File: config.mk
export PLATFORM = ihp-sg13g2
export DESIGN_NAME = uart_rx_monitor
export DESIGN_NICKNAME = d
export VERILOG_FILES = /design/src/rtl/uart_pkg.sv /design/src/rtl/uart_rx_fifo.sv /design/src/rtl/uart_rx_monitor.sv
export SDC_FILE = /design/constraint.sdc
export NUM_CORES = 1
export LEC_CHECK = 0
export ABC_AREA = 1
export BUFFER_PORTS_ARGS = -buffer_cell sg13g2_buf_4
export CORE_UTILIZATION = 54
export DETAILED_ROUTE_END_ITERATION = 6
export PLACE_DENSITY = 0.86
export SLEW_MARGIN = 20
export SYNTH_ARGS = -nofsm -noshare
export SYNTH_HDL_FRONTEND = slang
export SYNTH_SLANG_ARGS = --single-unit
export TNS_END_PERCENT = 50
File: constraint.sdc
create_clock -name clock_clock -period 1.8 [get_ports clock_clock]
set_clock_uncertainty 0.1 [all_clocks]
set_input_delay 0.09 -clock clock_clock [delete_from_list [all_inputs] [get_ports clock_clock]]
set_output_delay 0.09 -clock clock_clock [all_outputs]
set_load 0.02 [all_outputs]
File: src/rtl/uart_pkg.sv
// uart_pkg: frame constants, receiver FSM states and baud divider helper.
// Shared by the UART receive path and a future matching transmitter.
package uart_pkg;

    localparam int DATA_BITS = 8;
    localparam int STOP_BITS = 1;

    typedef enum logic [2:0] {
        IDLE,
        START,
        DATA,
        STOP,
        BREAK
    } uart_rx_state_t;

    // Clock cycles per bit, rounded to nearest.
    function automatic int uart_div(input int clk_hz, input int baud);
        return (clk_hz + baud / 2) / baud;
    endfunction

endpackage

File: src/rtl/uart_rx_fifo.sv
// uart_rx_fifo: small power-of-two byte FIFO with head-data output.
// Push while full is accepted only when a pop happens in the same cycle.
module uart_rx_fifo #(
    parameter int DEPTH = 4
) (
    input  logic                     clk_i,
    input  logic                     rst_ni,
    input  logic                     wr_en_i,
    input  logic [7:0]               wr_data_i,
    output logic                     full_o,
    input  logic                     rd_en_i,
    output logic                     empty_o,
    output logic [7:0]               rd_data_o,
    output logic [$clog2(DEPTH):0]   count_o
);

    localparam int AW = $clog2(DEPTH);
    localparam int CW = AW + 1;

    logic [7:0]    mem_q [DEPTH];
    logic [AW-1:0] wr_ptr_q;
    logic [AW-1:0] rd_ptr_q;
    logic [CW-1:0] cnt_q;
    logic          do_wr;
    logic          do_rd;

    assign empty_o   = (cnt_q == '0);
    assign full_o    = (cnt_q == CW'(DEPTH));
    assign do_rd     = rd_en_i && !empty_o;
    assign do_wr     = wr_en_i && (!full_o || do_rd);
    assign rd_data_o = empty_o ? 8'h00 : mem_q[rd_ptr_q];
    assign count_o   = cnt_q;

    always_ff @(posedge clk_i) begin
        if (do_wr) begin
            mem_q[wr_ptr_q] <= wr_data_i;
        end
    end

    always_ff @(posedge clk_i or negedge rst_ni) begin
        if (!rst_ni) begin
            wr_ptr_q <= '0;
            rd_ptr_q <= '0;
            cnt_q    <= '0;
        end else begin
            if (do_wr) begin
                wr_ptr_q <= wr_ptr_q + AW'(1);
            end
            if (do_rd) begin
                rd_ptr_q <= rd_ptr_q + AW'(1);
            end
            cnt_q <= cnt_q + CW'(do_wr) - CW'(do_rd);
        end
    end

endmodule

File: src/rtl/uart_rx_monitor.sv
// uart_rx_monitor: 8N1 UART receiver for the SoC txd line, with a
// byte FIFO and valid/ready output for on-board consumers.
module uart_rx_monitor
    import uart_pkg::*;
#(
    parameter int CLK_HZ     = 8000000,
    parameter int BAUD       = 115200,
    parameter int FIFO_DEPTH = 4
) (
    input  logic       clock_clock,
    input  logic       resetN,
    input  logic       uart_rxd,
    output logic [7:0] rx_data,
    output logic       rx_valid,
    input  logic       rx_ready,
    output logic       frame_err,
    output logic       overrun,
    output logic       busy
);

    localparam int DIV = uart_div(CLK_HZ, BAUD);
    localparam int TW  = $clog2(DIV);
    localparam logic [TW-1:0] HALF_LD = TW'(DIV / 2 - 1);
    localparam logic [TW-1:0] FULL_LD = TW'(DIV - 1);
    localparam logic [2:0]    LAST_IX = 3'(DATA_BITS - 1);

    if (DIV < 16 || STOP_BITS != 1) begin : g_bad_div
        $error("uart_rx_monitor: DIV must be at least 16");
    end
    if (FIFO_DEPTH < 2 || (FIFO_DEPTH & (FIFO_DEPTH - 1)) != 0) begin : g_bad_depth
        $error("uart_rx_monitor: FIFO_DEPTH must be a power of two >= 2");
    end

    logic           sync1_q;
    logic           sync2_q;
    logic [1:0]     svld_q;
    logic           seen_hi_q;
    uart_rx_state_t state_q, state_d;
    logic [TW-1:0]  tmr_q, tmr_d;
    logic [2:0]     idx_q, idx_d;
    logic [7:0]     sh_q, sh_d;
    logic           ferr_q, ferr_d;
    logic           ovr_q, ovr_d;

    logic           rxs;
    logic           tick;
    logic           push_good;
    logic           pop;
    logic           fifo_full;
    logic           fifo_empty;
    logic [$clog2(FIFO_DEPTH):0] fifo_cnt;
    logic           cnt_unused;

    assign rxs        = sync2_q;
    assign tick       = (tmr_q == '0);
    assign rx_valid   = !fifo_empty;
    assign pop        = rx_valid && rx_ready;
    assign busy       = (state_q != IDLE);
    assign frame_err  = ferr_q;
    assign overrun    = ovr_q;
    assign cnt_unused = ^fifo_cnt;

    always_comb begin
        state_d   = state_q;
        tmr_d     = tick ? tmr_q : tmr_q - TW'(1);
        idx_d     = idx_q;
        sh_d      = sh_q;
        push_good = 1'b0;
        ferr_d    = 1'b0;
        unique case (state_q)
            IDLE: begin
                // Only a fall seen after a genuine high level starts a frame.
                if (seen_hi_q && !rxs) begin
                    tmr_d   = HALF_LD;
                    state_d = START;
                end
            end
            START: begin
                if (tick) begin
                    if (rxs) begin
                        state_d = IDLE;
                    end else begin
                        tmr_d   = FULL_LD;
                        idx_d   = '0;
                        state_d = DATA;
                    end
                end
            end
            DATA: begin
                if (tick) begin
                    sh_d  = {rxs, sh_q[7:1]};
                    tmr_d = FULL_LD;
                    idx_d = idx_q + 3'd1;
                    if (idx_q == LAST_IX) begin
                        state_d = STOP;
                    end
                end
            end
            STOP: begin
                if (tick) begin
                    if (rxs) begin
                        push_good = 1'b1;
                        state_d   = IDLE;
                    end else begin
                        ferr_d  = 1'b1;
                        state_d = BREAK;
                    end
                end
            end
            BREAK: begin
                if (rxs) begin
                    state_d = IDLE;
                end
            end
            default: state_d = IDLE;
        endcase
        ovr_d = push_good && fifo_full && !pop;
    end

    always_ff @(posedge clock_clock or negedge resetN) begin
        if (!resetN) begin
            sync1_q   <= 1'b1;
            sync2_q   <= 1'b1;
            svld_q    <= '0;
            seen_hi_q <= 1'b0;
            state_q   <= IDLE;
            tmr_q     <= '0;
            idx_q     <= '0;
            sh_q      <= '0;
            ferr_q    <= 1'b0;
            ovr_q     <= 1'b0;
        end else begin
            sync1_q   <= uart_rxd;
            sync2_q   <= sync1_q;
            svld_q    <= {svld_q[0], 1'b1};
            seen_hi_q <= seen_hi_q | (svld_q[1] & sync2_q);
            state_q   <= state_d;
            tmr_q     <= tmr_d;
            idx_q     <= idx_d;
            sh_q      <= sh_d;
            ferr_q    <= ferr_d;
            ovr_q     <= ovr_d;
        end
    end

    uart_rx_fifo #(
        .DEPTH(FIFO_DEPTH)
    ) u_fifo (
        .clk_i    (clock_clock),
        .rst_ni   (resetN),
        .wr_en_i  (push_good),
        .wr_data_i(sh_d),
        .full_o   (fifo_full),
        .rd_en_i  (rx_ready),
        .empty_o  (fifo_empty),
        .rd_data_o(rx_data),
        .count_o  (fifo_cnt)
    );

endmodule

* Word-level counts from Yosys, hierarchy flattened
Memories as Yosys holds them, arrays and structs flattened.
Index checks and enable logic that the tools add are counted.
** Operators by class
- Reduce and logical (&&, ||, !) cells :: 17
- Bitwise operators :: 2
- $add $sub $neg :: 6
- Mux-type cells :: 30
- Equality and inequality tests :: 13
** Operators by type and width (number)
- $mux W7 :: 5
- $mux W3 :: 10
- $mux W8 :: 3
- $pmux W7 S3 :: 1
- $pmux W3 S5 :: 1
- $ne A2 B2 Y1 const B :: 7
- $eq A3 B3 Y1 const B :: 3
- $mux W1 :: 8
- $logic_not A7 Y1 :: 1
- $sub A7 B1 Y7 const B :: 1
- $eq A3 B2 Y1 const B :: 2
- $logic_not A3 Y1 :: 2
- $pmux W3 S2 :: 1
- $reduce_and A6 Y1 :: 1
- $logic_and A1 B1 Y1 :: 5
- $add A2 B1 Y2 const B :: 2
- $logic_not A1 Y1 :: 4
- $reduce_and A4 Y1 :: 1
- $add A3 B1 Y3 :: 1
- $add A3 B1 Y3 const B :: 1
- $eq A3 B1 Y1 const B :: 1
- $reduce_bool A3 Y1 :: 1
- $sub A3 B1 Y3 :: 1
- $mux W2 :: 1
- 4 further kinds :: 4
** Word-level totals
- Memories :: 1
- RAM bits :: 32
- Register bits after elaboration :: 35
- Logic and storage cells :: 82
- Output and inout bits :: 12
- Input bits :: 4
** Memory list
- u_fifo.mem_q :: words 4, width 8, read ports 1, clocked after Yosys merged registers in 0, write ports 1, RTL line uart_rx_fifo.sv:20 : logic [7:0] mem_q [DEPTH];

* Logic depth before layout (Yosys ltp)
Gate-level depths: netlist of the first run.
- Depth after elaboration :: 7
- Gate-level depth with buffers :: 12
- Gate-level depth less buffers :: 11

* Cells and area by module
Synthesis of the first run repeated with hierarchy kept, for this count alone.
** Unflattened totals
- Cells, all modules :: 349
- Area total of the unflattened synthesis :: 5695.4 sq um
** By module, submodules not included
- uart_rx_fifo :: area each 3447.4 sq um, seq. area each 1910.6 sq um, cells each 217, instances 1
- uart_rx_monitor :: area each 2248.0 sq um, seq. area each 1371.7 sq um, cells each 132, instances 1

* Worst setup path after synthesis of the first run
OpenSTA, ideal clock, no wires.
- Path kind :: register -> register
- Start point :: reg tmr_q[1]
- End point :: mem u_fifo.mem_q[3][5]
- Data required time :: 1573 ps
- Arrival time :: 1248 ps
- Buffers on the path :: 1
- Period minus slack after synthesis :: 1475 ps
- Stages on the path, launching flop included :: 12
- Path slack :: 325 ps
- Library setup time :: 127 ps
- Cell sequence :: dfrbpq_1 nor2_2 nand3_1 nor3_2 nand2_2 nor2_2 nand3_1 nor2_2 nand2_2 buf_8 nand2_1 o21ai_1
** Between the ends
- Word-level cells in the longest chain between the ends :: 6
- Elaborated cells between the ends (all ways) :: 8
- Classes of those cells :: 6 x mux; 2 x reduce/logical
** RTL lines
- start, declared :: RTL line uart_rx_monitor.sv:39 : logic [TW-1:0] tmr_q, tmr_d;
- start signal, assigned :: RTL line uart_rx_monitor.sv:138 : tmr_q <= tmr_d;
- $logic_not A7 Y1 * :: RTL line uart_rx_monitor.sv:55 : assign tick = (tmr_q == '0);
- $mux W1 :: RTL line uart_rx_monitor.sv:100 : if (tick) begin
- $mux W1 :: RTL line uart_rx_monitor.sv:70 : unique case (state_q)
- $logic_and A1 B1 Y1 :: RTL line uart_rx_fifo.sv:30 : assign do_wr = wr_en_i && (!full_o || do_rd);
- $mux W1 :: RTL line uart_rx_fifo.sv:35 : if (do_wr) begin
- $mux W1 (not written as such) :: RTL line uart_rx_fifo.sv:36 : mem_q[wr_ptr_q] <= wr_data_i;
- end, declared :: RTL line uart_rx_fifo.sv:20
Every way passes the cells marked *; elsewhere a longest branch is shown, timed or not.

* Worst setup path in the final report of the first run
- Start point :: reg tmr_q[0]
- End point :: mem u_fifo.mem_q[3][7]
Same word-level chain as after synthesis.

==> flow_summary_export.csv, run 1 <==
group,metric,value,unit
logic_synthesis,synth_top_area_cell,"sg13g2_dfrbpq_1",
sta,number_of_max_fanout_violations_in_the_final_report,1,
logic_synthesis,synthDistinctLibCells,24,
worst_setup_path,critPathTopFamily,"simple AND/OR/NAND/NOR gates",
detailed_routing,wl_per_cell,20.5,um
cts,tritoncts,"done",
logic_synthesis,ys_warn_count,1,
pwr,finalPower,5.10,mW
cts,clockRootBuffer,"sg13g2_buf_4",
cts,cts_buffer_depth,2,
grt,grt_start_max_net_pins,17,
sta,timing_worst_slew_pin_value,0.268,ns
worst_setup_path,critPathCaptureType,"flip-flop",
detailed_routing,via_count,2494,
worst_setup_path,crit_path_max_incr_delay,0.20,ns
pwr,ir_worst_vdd,5870,uV
detailed_routing,dr_wl_metal3,3.47,mm
finish,fillerInstances,477,
worst_setup_path,cpMaxStageDelayCell,"sg13g2_dfrbpq_1",
worst_setup_path,critical_path_buf_inv_count,1,
grt,groute.usage.overall,0.0715,
finish,post_layout_nonfiller_instances,448,
detailed_routing,drtAntennaViolNets,0,
worst_setup_path,worstPathArrival,1.79,ns
cts,clock_sinks,67,
detailed_routing,detail_route.wirelength,9.18,mm
grt,global_route_wire_length_before_repair,15.2,mm
floorplan,placementRows,26,
worst_setup_path,cp.required,1.89,ns
worst_setup_path,critical-path-top-cell-by-count,"sg13g2_nor2_2",
floorplan,tapCellCount,0,
grt,grt_antenna_before_repair,0,
sta,slew-limit-headroom,0.893,
floorplan,initial_utilization,0.566,
worst_hold_path,tightest_hold_check_type,"reg -> reg",
cts,clock_tree.htree_level_count,4,
logic_synthesis,synth_top_area_share,0.580,
placed_design,detailedPlacementHpwl,6.86,mm
floorplan,fp.dieW,137,um
finish,mostFrequentLayoutCell,"sg13g2_dfrbpq_1",
logic_synthesis,ys_ff_latch,67,
sta,fin_hold_ws,0.0902,ns
cts,cts-buffers-inserted,17,
cts,clkLatencyLatePin,0.33,ns
worst_setup_path,crit_path_start_kind,"flip-flop",
detailed_routing,detailedRoute.firstIterationViolations,223,
grt,gr-total-overflow,0,
detailed_routing,drt-pass1-iter-count,4,
floorplan,top_level_ports,16,
floorplan,floorplan.die_area,18900,um^2
pwr,total_power_divided_by_cell_area,757,nW/um^2
sta,final-max-slew-violation-count,0,
worst_setup_path,critPathMaxFanout,7,
finish,drive_gt1_frac,0.116,
finish,mostFrequentLayoutCells,"sg13g2_dfrbpq_1 (67), sg13g2_inv_1 (63), sg13g2_o21ai_1 (54), sg13g2_nand2_1 (53), sg13g2_tiehi (33)",
finish,layout.nets,441,
logic_synthesis,synthesized_instance_count,345,
sta,highest_attainable_clock_frequency,589,MHz
placed_design,numPlacedInstances,408,
logic_synthesis,post_synth_instance_area,5660,um^2
sta,grt_setup_unrepaired,"true",
detailed_routing,vias_per_cell,5.57,
status,status,"finished, violations left",
worst_setup_path,worstSetupPathType,"reg -> reg",
sta,hold_viol_final,0,
grt,via_count_of_the_first_global_routing_pass,2519,
placed_design,gpl.final_weighted_congestion,0.468,
detailed_routing,dr_wl_metal4,492,um
logic_synthesis,postSynthAreaPerCell,16.4,um^2
status,failed_checks,"fanout limit",
run,timing.max_cap.violations,0,
sta,min_period,1.70,ns
placed_design,dp_slack,0.0741,ns
logic_synthesis,synth_seq_area_share,0.580,
detailed_routing,drc_errors,0,
detailed_routing,routed_metal2_length,5.18,mm
finish,layout-area-overhead-vs-synth,19.2,%
sta,postLayoutSetupSlackWorst,0.102,ns
floorplan,die-height,137,um
worst_setup_path,cp_cell_sequence,"nor2_2, nand3_1, nor3_2, nand2_2, nor2_2, nand3_1, nor2_2, nand2_2, buf_1, o21ai_1",
sta,setup_viol_count_final,0,
sta,final_min_period_over_clock_period,0.943,
placed_design,io_buffer_count,15,
floorplan,placeableCoreArea,10000,um^2
pwr,leakage,245,nW
finish,num_antenna_cells,0,
logic_synthesis,yosys-top-cells-area,"sg13g2_dfrbpq_1 (58%), sg13g2_o21ai_1 (8.7%), sg13g2_nand2_1 (6.8%), sg13g2_inv_1 (4.8%), sg13g2_a21oi_1 (4.3%)",
cts,cts.clk_slew.worst_paths,0.03,ns
worst register-to-register path, stage by stage (launching register included):
cell	delay [ns]
sg13g2_dfrbpq_1	0.20
sg13g2_nor2_2	0.09
sg13g2_nand3_1	0.15
sg13g2_nor3_2	0.16
sg13g2_nand2_2	0.14
sg13g2_nor2_2	0.09
sg13g2_nand3_1	0.15
sg13g2_nor2_2	0.15
sg13g2_nand2_2	0.08
sg13g2_buf_1	0.14
sg13g2_o21ai_1	0.12
through the flow:
stage          setup TNS, ns   util  instance area (um^2)
3_5_place_dp               0  0.617                  6170
5_1_grt               -0.271  0.674                  6740
6_report                   0  0.674                  6740
3_3_place_gp               0  0.617                  6170
4_1_cts                    0  0.668                  6680
2_1_floorplan              0      -                  5890
kinds of logic after synthesis:
group | Yosys count | share of synthesized area
buf+inv | 61 | 0.0734
compound gates | 86 | 0.140
xor+xnor | 9 | 0.0231
simple gates | 121 | 0.182
other cells | 1 | 0.00128
flops | 67 | 0.580
report_power, final:
part / internal, mW / switching [mW]
registers: 2.50 / 0.130
logic: 0.516 / 0.846
clock network: 0.690 / 0.419
total: 3.71 / 1.40
flip-flops by register name, indices dropped and copies added (netlist names):
name             cells
frame_err            1
idx_q                3
overrun              1
rxs                  1
seen_hi_q            1
sh_q                 8
state_q              3
svld_q               2
sync1_q              1
tmr_q                7
u_fifo.count_o       3
u_fifo.mem_q        32
u_fifo.rd_ptr_q      2
u_fifo.wr_ptr_q      2
layout make-up:
cell class / instances / area [um^2] / share of cell area
Tie cell: 33 / 240 / 0.0355
Clock buffer: 17 / 392 / 0.0581
Inverter: 51 / 283 / 0.0420
Multi-Input combinational cell: 216 / 1950 / 0.290
Timing Repair Buffer: 51 / 523 / 0.0775
Clock inverter: 13 / 70.8 / 0.0105
Sequential cell: 67 / 3280 / 0.487
repair_timing:
action / in CTS / in global routing
setup buffers: 0 / 7
resized for setup: 0 / 4
hold buffers: 3 / 0
setup endpoints to repair: 0 / 28
hold endpoints to repair: 8 / 0
Yosys cell counts, drive strengths merged:
master  number
tiehi        1
dfrbpq      67
nand3       16
nor3         7
nand4        2
a21o         3
buf         10
a22oi        2
nand2       59
nor2        16
xor2         3
xnor2        6
nor2b        2
o21ai       54
a21oi       27
nand2b      19
inv         51
final timing paths:
kind	start	endpoint	slack, ns	cells after the start
min reg2reg	svld_q[0]	svld_q[1]	0.09	0
max in group asynchronous	resetN	svld_q[0]	0.88	4
max reg2reg	tmr_q[0]	u_fifo.mem_q[3][7]	0.10	10
max	tmr_q[0]	u_fifo.mem_q[3][7]	0.10	10
min	svld_q[0]	svld_q[1]	0.09	0
min in group asynchronous	resetN	svld_q[1]	0.23	2
metal layers:
layer | track usage | share of wire | vias to the layer above
Metal4 | 0.000245 | 0.054 | 5
Metal5 | 0 | 0.0046 | -
Metal2 | 0.198 | 0.56 | 1070
Metal3 | 0.100 | 0.38 | 91
Metal1 | - | - | 1328
Power figures use the tool's default switching activity.
==> run 2, diff against run 1 <==
--- a/config.mk
+++ b/config.mk
@@ -5,9 +5,9 @@
 export SDC_FILE = /design/constraint.sdc
 export NUM_CORES = 1
 export LEC_CHECK = 0
-export ABC_AREA = 1
 export BUFFER_PORTS_ARGS = -buffer_cell sg13g2_buf_4
 export CORE_UTILIZATION = 54
+export CTS_BUF_LIST = sg13g2_buf_4 sg13g2_buf_8
 export DETAILED_ROUTE_END_ITERATION = 6
 export PLACE_DENSITY = 0.86
 export SLEW_MARGIN = 20
==> flow_summary_export.csv, run 2 <==
group,metric,value,unit
logic_synthesis,yosys-top-cells-area,"sg13g2_dfrbpq_1 (58%), sg13g2_mux2_1 (13%), sg13g2_mux4_1 (5.4%), sg13g2_o21ai_1 (2.6%), sg13g2_nor2_1 (2.2%)",
logic_synthesis,synth-compound-area-share,0.0575,
run,timing.max_cap.violations,0,
floorplan,placementRows,26,
logic_synthesis,synthTopCellsByCount,"sg13g2_dfrbpq_1 (67), sg13g2_mux2_1 (41), sg13g2_nor2_1 (17)",
worst_setup_path,worstPathArrival,1.78,ns
sta,grt_setup_unrepaired,"false",
floorplan,placeableCoreArea,9950,um^2
detailed_routing,drc_errors,0,
floorplan,top_level_ports,16,
cts,clock_tree.htree_level_count,4,
worst_hold_path,tightest_hold_check_type,"reg -> reg",
worst_setup_path,cp.required,1.91,ns
logic_synthesis,synthesized_instance_count,254,
grt,groute.usage.overall,0.0680,
detailed_routing,drt-pass1-iter-count,4,
finish,layout.nets,341,
sta,hold_viol_final,0,
detailed_routing,routed_metal2_length,4.67,mm
finish,largest_register,"u_fifo.mem_q",
cts,clock_sinks,67,
placed_design,io_buffer_count,15,
logic_synthesis,synthSimpleGateAreaFrac,0.133,
logic_synthesis,ys_warn_count,1,
placed_design,dp_slack,0.138,ns
finish,mostFrequentLayoutCell,"sg13g2_dfrbpq_1",
detailed_routing,dr_wl_metal4,248,um
finish,reg_top3,"u_fifo.mem_q: 32 flops, sh_q: 8 flops, tmr_q: 7 flops",
logic_synthesis,leading_register_cell_type_out_of_synthesis,"sg13g2_dfrbpq_1",
cts,clockRootBuffer,"sg13g2_buf_4",
floorplan,fp.dieW,137,um
logic_synthesis,post_synthesis_xor_xnor_area_fraction,0.0129,
pwr,total_power_divided_by_cell_area,617,nW/um^2
cts,cts-buffers-inserted,17,
detailed_routing,detail_route.wirelength,8.82,mm
sta,final-max-slew-violation-count,0,
floorplan,initial_utilization,0.564,
sta,number_of_max_fanout_violations_in_the_final_report,1,
cts,cts_repair_resize_count,0,
sta,highest_attainable_clock_frequency,599,MHz
detailed_routing,via_count,2171,
detailed_routing,wl_per_cell,25.3,um
grt,global_route_wire_length_before_repair,14.4,mm
detailed_routing,detailedRoute.firstIterationViolations,103,
grt,via_count_of_the_first_global_routing_pass,2281,
finish,post_layout_nonfiller_instances,348,
finish,num_antenna_cells,0,
sta,min_period,1.67,ns
worst_setup_path,critPathCaptureType,"flip-flop",
logic_synthesis,post-synth-top-count-cell,"sg13g2_dfrbpq_1",
logic_synthesis,post_synth_instance_area,5610,um^2
floorplan,floorplan.die_area,18800,um^2
floorplan,tapCellCount,0,
sta,totalNegativeSetupSlack,0,ns
sta,timing_worst_slew_pin_value,0.366,ns
cts,clkLatencyLatePin,0.33,ns
grt,grt_start_max_net_pins,17,
logic_synthesis,synth_seq_area_share,0.585,
detailed_routing,drtAntennaViolNets,0,
floorplan,die-height,137,um
sta,final_min_period_over_clock_period,0.927,
grt,grt_antenna_before_repair,0,
pwr,ir_worst_vdd,5120,uV
logic_synthesis,muxShareOfSynthArea,0.187,
sta,postLayoutSetupSlackWorst,0.131,ns
worst_setup_path,worstSetupPathType,"reg -> reg",
placed_design,gpl.final_weighted_congestion,0.464,
finish,drive_gt1_frac,0.115,
logic_synthesis,synthDistinctLibCells,32,
detailed_routing,dr_wl_metal3,3.90,mm
status,failed_checks,"fanout limit",
worst_setup_path,crit_path_start_kind,"flip-flop",
cts,tritoncts,"done",
logic_synthesis,ys_ff_latch,67,
cts,cts.clk_slew.worst_paths,0.03,ns
grt,gr-total-overflow,0,
placed_design,detailedPlacementHpwl,6.32,mm
pwr,leakage,249,nW
sta,slew-limit-headroom,0.854,
logic_synthesis,synth_top_area_share,0.585,
detailed_routing,vias_per_cell,6.24,
status,status,"finished, violations left",
worst_setup_path,critPathMaxFanout,5,
logic_synthesis,main_combinational_cell_family_by_area_after_synthesis,"multiplexers",
sta,fin_hold_ws,0.0923,ns
sta,setup_viol_count_final,0,
finish,layout-area-overhead-vs-synth,19.3,%
logic_synthesis,postSynthAreaPerCell,22.1,um^2
placed_design,numPlacedInstances,314,
logic_synthesis,synth_top_area_cell,"sg13g2_dfrbpq_1",
finish,largest_reg_flops,32,
cts,cts_buffer_depth,2,
finish,mostFrequentLayoutCells,"sg13g2_dfrbpq_1 (67), sg13g2_mux2_1 (41), sg13g2_tiehi (33), sg13g2_inv_1 (25), sg13g2_buf_1 (18)",
run 2: cell families (layout without fill, tap and decap cells):
kind of cell           count (synthesis)  count (layout)
AO/OA/AOI/OAI                         33              33
flip-flops                            67              67
AND/OR/NAND/NOR                       78              78
buffers and inverters                 21              83
other                                  1              33
XOR/XNOR                               5               5
multiplexers                          49              49
run 2: worst paths after layout:
check | start | to | slack [ns] | cells after the start
min | sync1_q | rxs | 0.09 | 0
max in group asynchronous | resetN | sh_q[5] | 0.89 | 4
min in group asynchronous | resetN | svld_q[0] | 0.21 | 2
min reg2reg | sync1_q | rxs | 0.09 | 0
max reg2reg | tmr_q[0] | u_fifo.mem_q[1][7] | 0.13 | 6
max | tmr_q[0] | u_fifo.mem_q[1][7] | 0.13 | 6
run 2: final cells by class:
class,count,area (um^2)
clock inverter,13,70.8
sequential,67,3280
timing repair buffer,41,457
inverter,12,65.3
fill,441,3260
clock buffer,17,392
multi-input combinational,165,2190
tie,33,240
run 2: through the flow:
stage               cell area [um^2]  total power, mW   util
CTS                             6690             4.14  0.672
floorplan                       5840             2.86      -
detailed placement              6180             3.02  0.620
finish                          6700             4.13  0.673
global placement                6180             2.99  0.620
global route                    6700             4.28  0.673
run 2: worst max-delay path: stages (launching register included):
cell             delay [ns]
sg13g2_dfrbpq_1        0.21
sg13g2_or4_1           0.29
sg13g2_nor4_2          0.24
sg13g2_nand4_1         0.25
sg13g2_nor2_2          0.10
sg13g2_buf_1           0.17
sg13g2_mux2_1          0.19
run 2: what timing repair did:
item,CTS,global route
setup buffers,0,1
hold buffers,3,0
endpoints found under the hold margin,6,0
setup endpoints to repair,0,3
run 2: routing by layer:
layer   up-vias  global-route usage  part of all wire
Metal3       53               0.109              0.44
Metal5        -                   0                 0
Metal1     1117                   -                 -
Metal4        0             0.00122             0.028
Metal2     1001               0.169              0.53
run 2: where the power goes:
part           internal (mW)  switching, mW
logic                  0.364          0.293
registers               2.23          0.128
clock network          0.691          0.424
==> run 3, diff against run 2 <==
--- a/config.mk
+++ b/config.mk
@@ -10,6 +10,7 @@
 export CTS_BUF_LIST = sg13g2_buf_4 sg13g2_buf_8
 export DETAILED_ROUTE_END_ITERATION = 6
 export PLACE_DENSITY = 0.86
+export SETUP_SLACK_MARGIN = 0.15
 export SLEW_MARGIN = 20
 export SYNTH_ARGS = -nofsm -noshare
 export SYNTH_HDL_FRONTEND = slang
==> flow_summary_export.csv, run 3 (synthesis results as in run 2) <==
group,metric,value,unit
floorplan,initial_utilization,0.564,
cts,cts.clk_slew.worst_paths,0.03,ns
finish,num_antenna_cells,0,
finish,layout-area-overhead-vs-synth,21.0,%
sta,fin_hold_ws,0.0922,ns
floorplan,tapCellCount,0,
pwr,total_power_divided_by_cell_area,612,nW/um^2
grt,global_route_wire_length_before_repair,14.4,mm
floorplan,placementRows,26,
placed_design,numPlacedInstances,314,
status,failed_checks,"fanout limit",
finish,largest_reg_flops,32,
finish,fillerInstances,428,
grt,grt_antenna_before_repair,0,
finish,regArea,3280,um^2
detailed_routing,drc_errors,0,
worst_hold_path,tightest_hold_check_type,"reg -> reg",
detailed_routing,drtAntennaViolNets,0,
placed_design,dp_slack,0.138,ns
status,status,"finished, violations left",
cts,clockRootBuffer,"sg13g2_buf_4",
sta,hold_viol_final,0,
sta,totalNegativeSetupSlack,0,ns
detailed_routing,via_count,2204,
floorplan,floorplan.die_area,18800,um^2
sta,final-max-slew-violation-count,0,
sta,min_period,1.62,ns
grt,via_count_of_the_first_global_routing_pass,2290,
cts,clkLatencyLatePin,0.33,ns
finish,mostFrequentLayoutCell,"sg13g2_dfrbpq_1",
sta,postLayoutSetupSlackWorst,0.185,ns
worst_setup_path,critPathMaxFanout,8,
detailed_routing,detail_route.wirelength,9.06,mm
floorplan,placeableCoreArea,9950,um^2
finish,multi_input_area,2220,um^2
detailed_routing,detailedRoute.firstIterationViolations,130,
worst_hold_path,whs_path_depth,0,
sta,timing_worst_slew_pin_value,0.245,ns
cts,cts_buffer_depth,2,
sta,number_of_max_fanout_violations_in_the_final_report,1,
finish,mostFrequentLayoutCells,"sg13g2_dfrbpq_1 (66), sg13g2_mux2_1 (41), sg13g2_tiehi (33), sg13g2_inv_1 (25), sg13g2_buf_1 (24)",
placed_design,gpl.final_weighted_congestion,0.464,
finish,post_layout_nonfiller_instances,354,
pwr,leakage,247,nW
cts,clock_tree.htree_level_count,4,
finish,drive_gt1_frac,0.127,
cts,cts-buffers-inserted,17,
worst_setup_path,worstPathArrival,1.73,ns
detailed_routing,wl_per_cell,25.6,um
cts,tritoncts,"done",
sta,highest_attainable_clock_frequency,619,MHz
grt,grt_start_max_net_pins,17,
finish,reg_top3,"u_fifo.mem_q: 32 flops, sh_q: 8 flops, tmr_q: 7 flops",
grt,groute.usage.overall,0.0682,
sta,setup_viol_count_final,0,
worst_setup_path,cp.required,1.91,ns
detailed_routing,drt-pass1-iter-count,4,
placed_design,io_buffer_count,15,
worst_setup_path,crit_path_start_kind,"flip-flop",
run,timing.max_cap.violations,0,
cts,clock_sinks,67,
floorplan,fp.dieW,137,um
finish,layout.nets,347,
grt,gr-total-overflow,0,
sta,final_min_period_over_clock_period,0.897,
worst_setup_path,critPathCaptureType,"flip-flop",
worst_setup_path,ff2ff_path_depth,6,
finish,largest_register,"u_fifo.mem_q",
detailed_routing,vias_per_cell,6.23,
sta,grt_setup_unrepaired,"true",
floorplan,top_level_ports,16,
floorplan,die-height,137,um
worst_setup_path,worstSetupPathType,"reg -> reg",
sta,slew-limit-headroom,0.902,
placed_design,detailedPlacementHpwl,6.32,mm
pwr,ir_worst_vdd,5110,uV
pwr,finalPower,4.16,mW
-- run 3: final cells by class --
type,count,share of cell area
sequential,67,0.484
multi-input combinational,165,0.326
timing repair buffer,47,0.0767
clock buffer,17,0.0577
tie,33,0.0353
clock inverter,13,0.0104
inverter,12,0.00962
-- run 3: what timing repair did --
| action | 4_1_cts | 5_1_grt |
|---|---|---|
| setup endpoints to repair | 24 | 38 |
| hold endpoints to repair | 6 | 0 |
| setup buffers | 2 | 5 |
| hold buffers | 3 | 0 |
| pin swaps | 2 | 4 |
| resized for setup | 1 | 7 |
-- run 3: final timing paths --
kind / startpoint / end / slack (ns)
setup / recovery: tmr_q[1] / u_fifo.mem_q[3][0] / 0.18
hold / removal: sync1_q / rxs / 0.09
setup reg to reg: tmr_q[1] / u_fifo.mem_q[3][0] / 0.18
hold reg to reg: sync1_q / rxs / 0.09
max in group asynchronous: resetN / sh_q[2] / 0.89
min in group asynchronous: resetN / svld_q[0] / 0.21
-- run 3: power breakdown --
part / internal (mW) / total (mW) / switching (mW)
logic: 0.375 / 0.682 / 0.306
clock network: 0.690 / 1.11 / 0.421
registers: 2.23 / 2.36 / 0.132
-- run 3: stage by stage --
step	util	cell area (um^2)
after global placement	0.620	6180
after CTS	0.674	6710
after detailed placement	0.620	6180
after floorplan	-	5840
final	0.682	6790
after global routing	0.682	6790
-- run 3: metal layers --
layer,wire length [um],part of all wire,GRT usage,vias up
Metal1,-,-,-,1128
Metal2,4770,0.53,0.169,1016
Metal3,3940,0.44,0.108,60
Metal4,341,0.038,0.00318,0
Metal5,0,0,0,-
-- run 3: critical path, cell delays in order, from the launching register on --
cell             delay (ns)
sg13g2_dfrbpq_2        0.19
sg13g2_or4_1           0.27
sg13g2_or4_1           0.29
sg13g2_nor2_1          0.15
sg13g2_nand4_1         0.14
sg13g2_buf_2           0.18
sg13g2_mux2_1          0.17
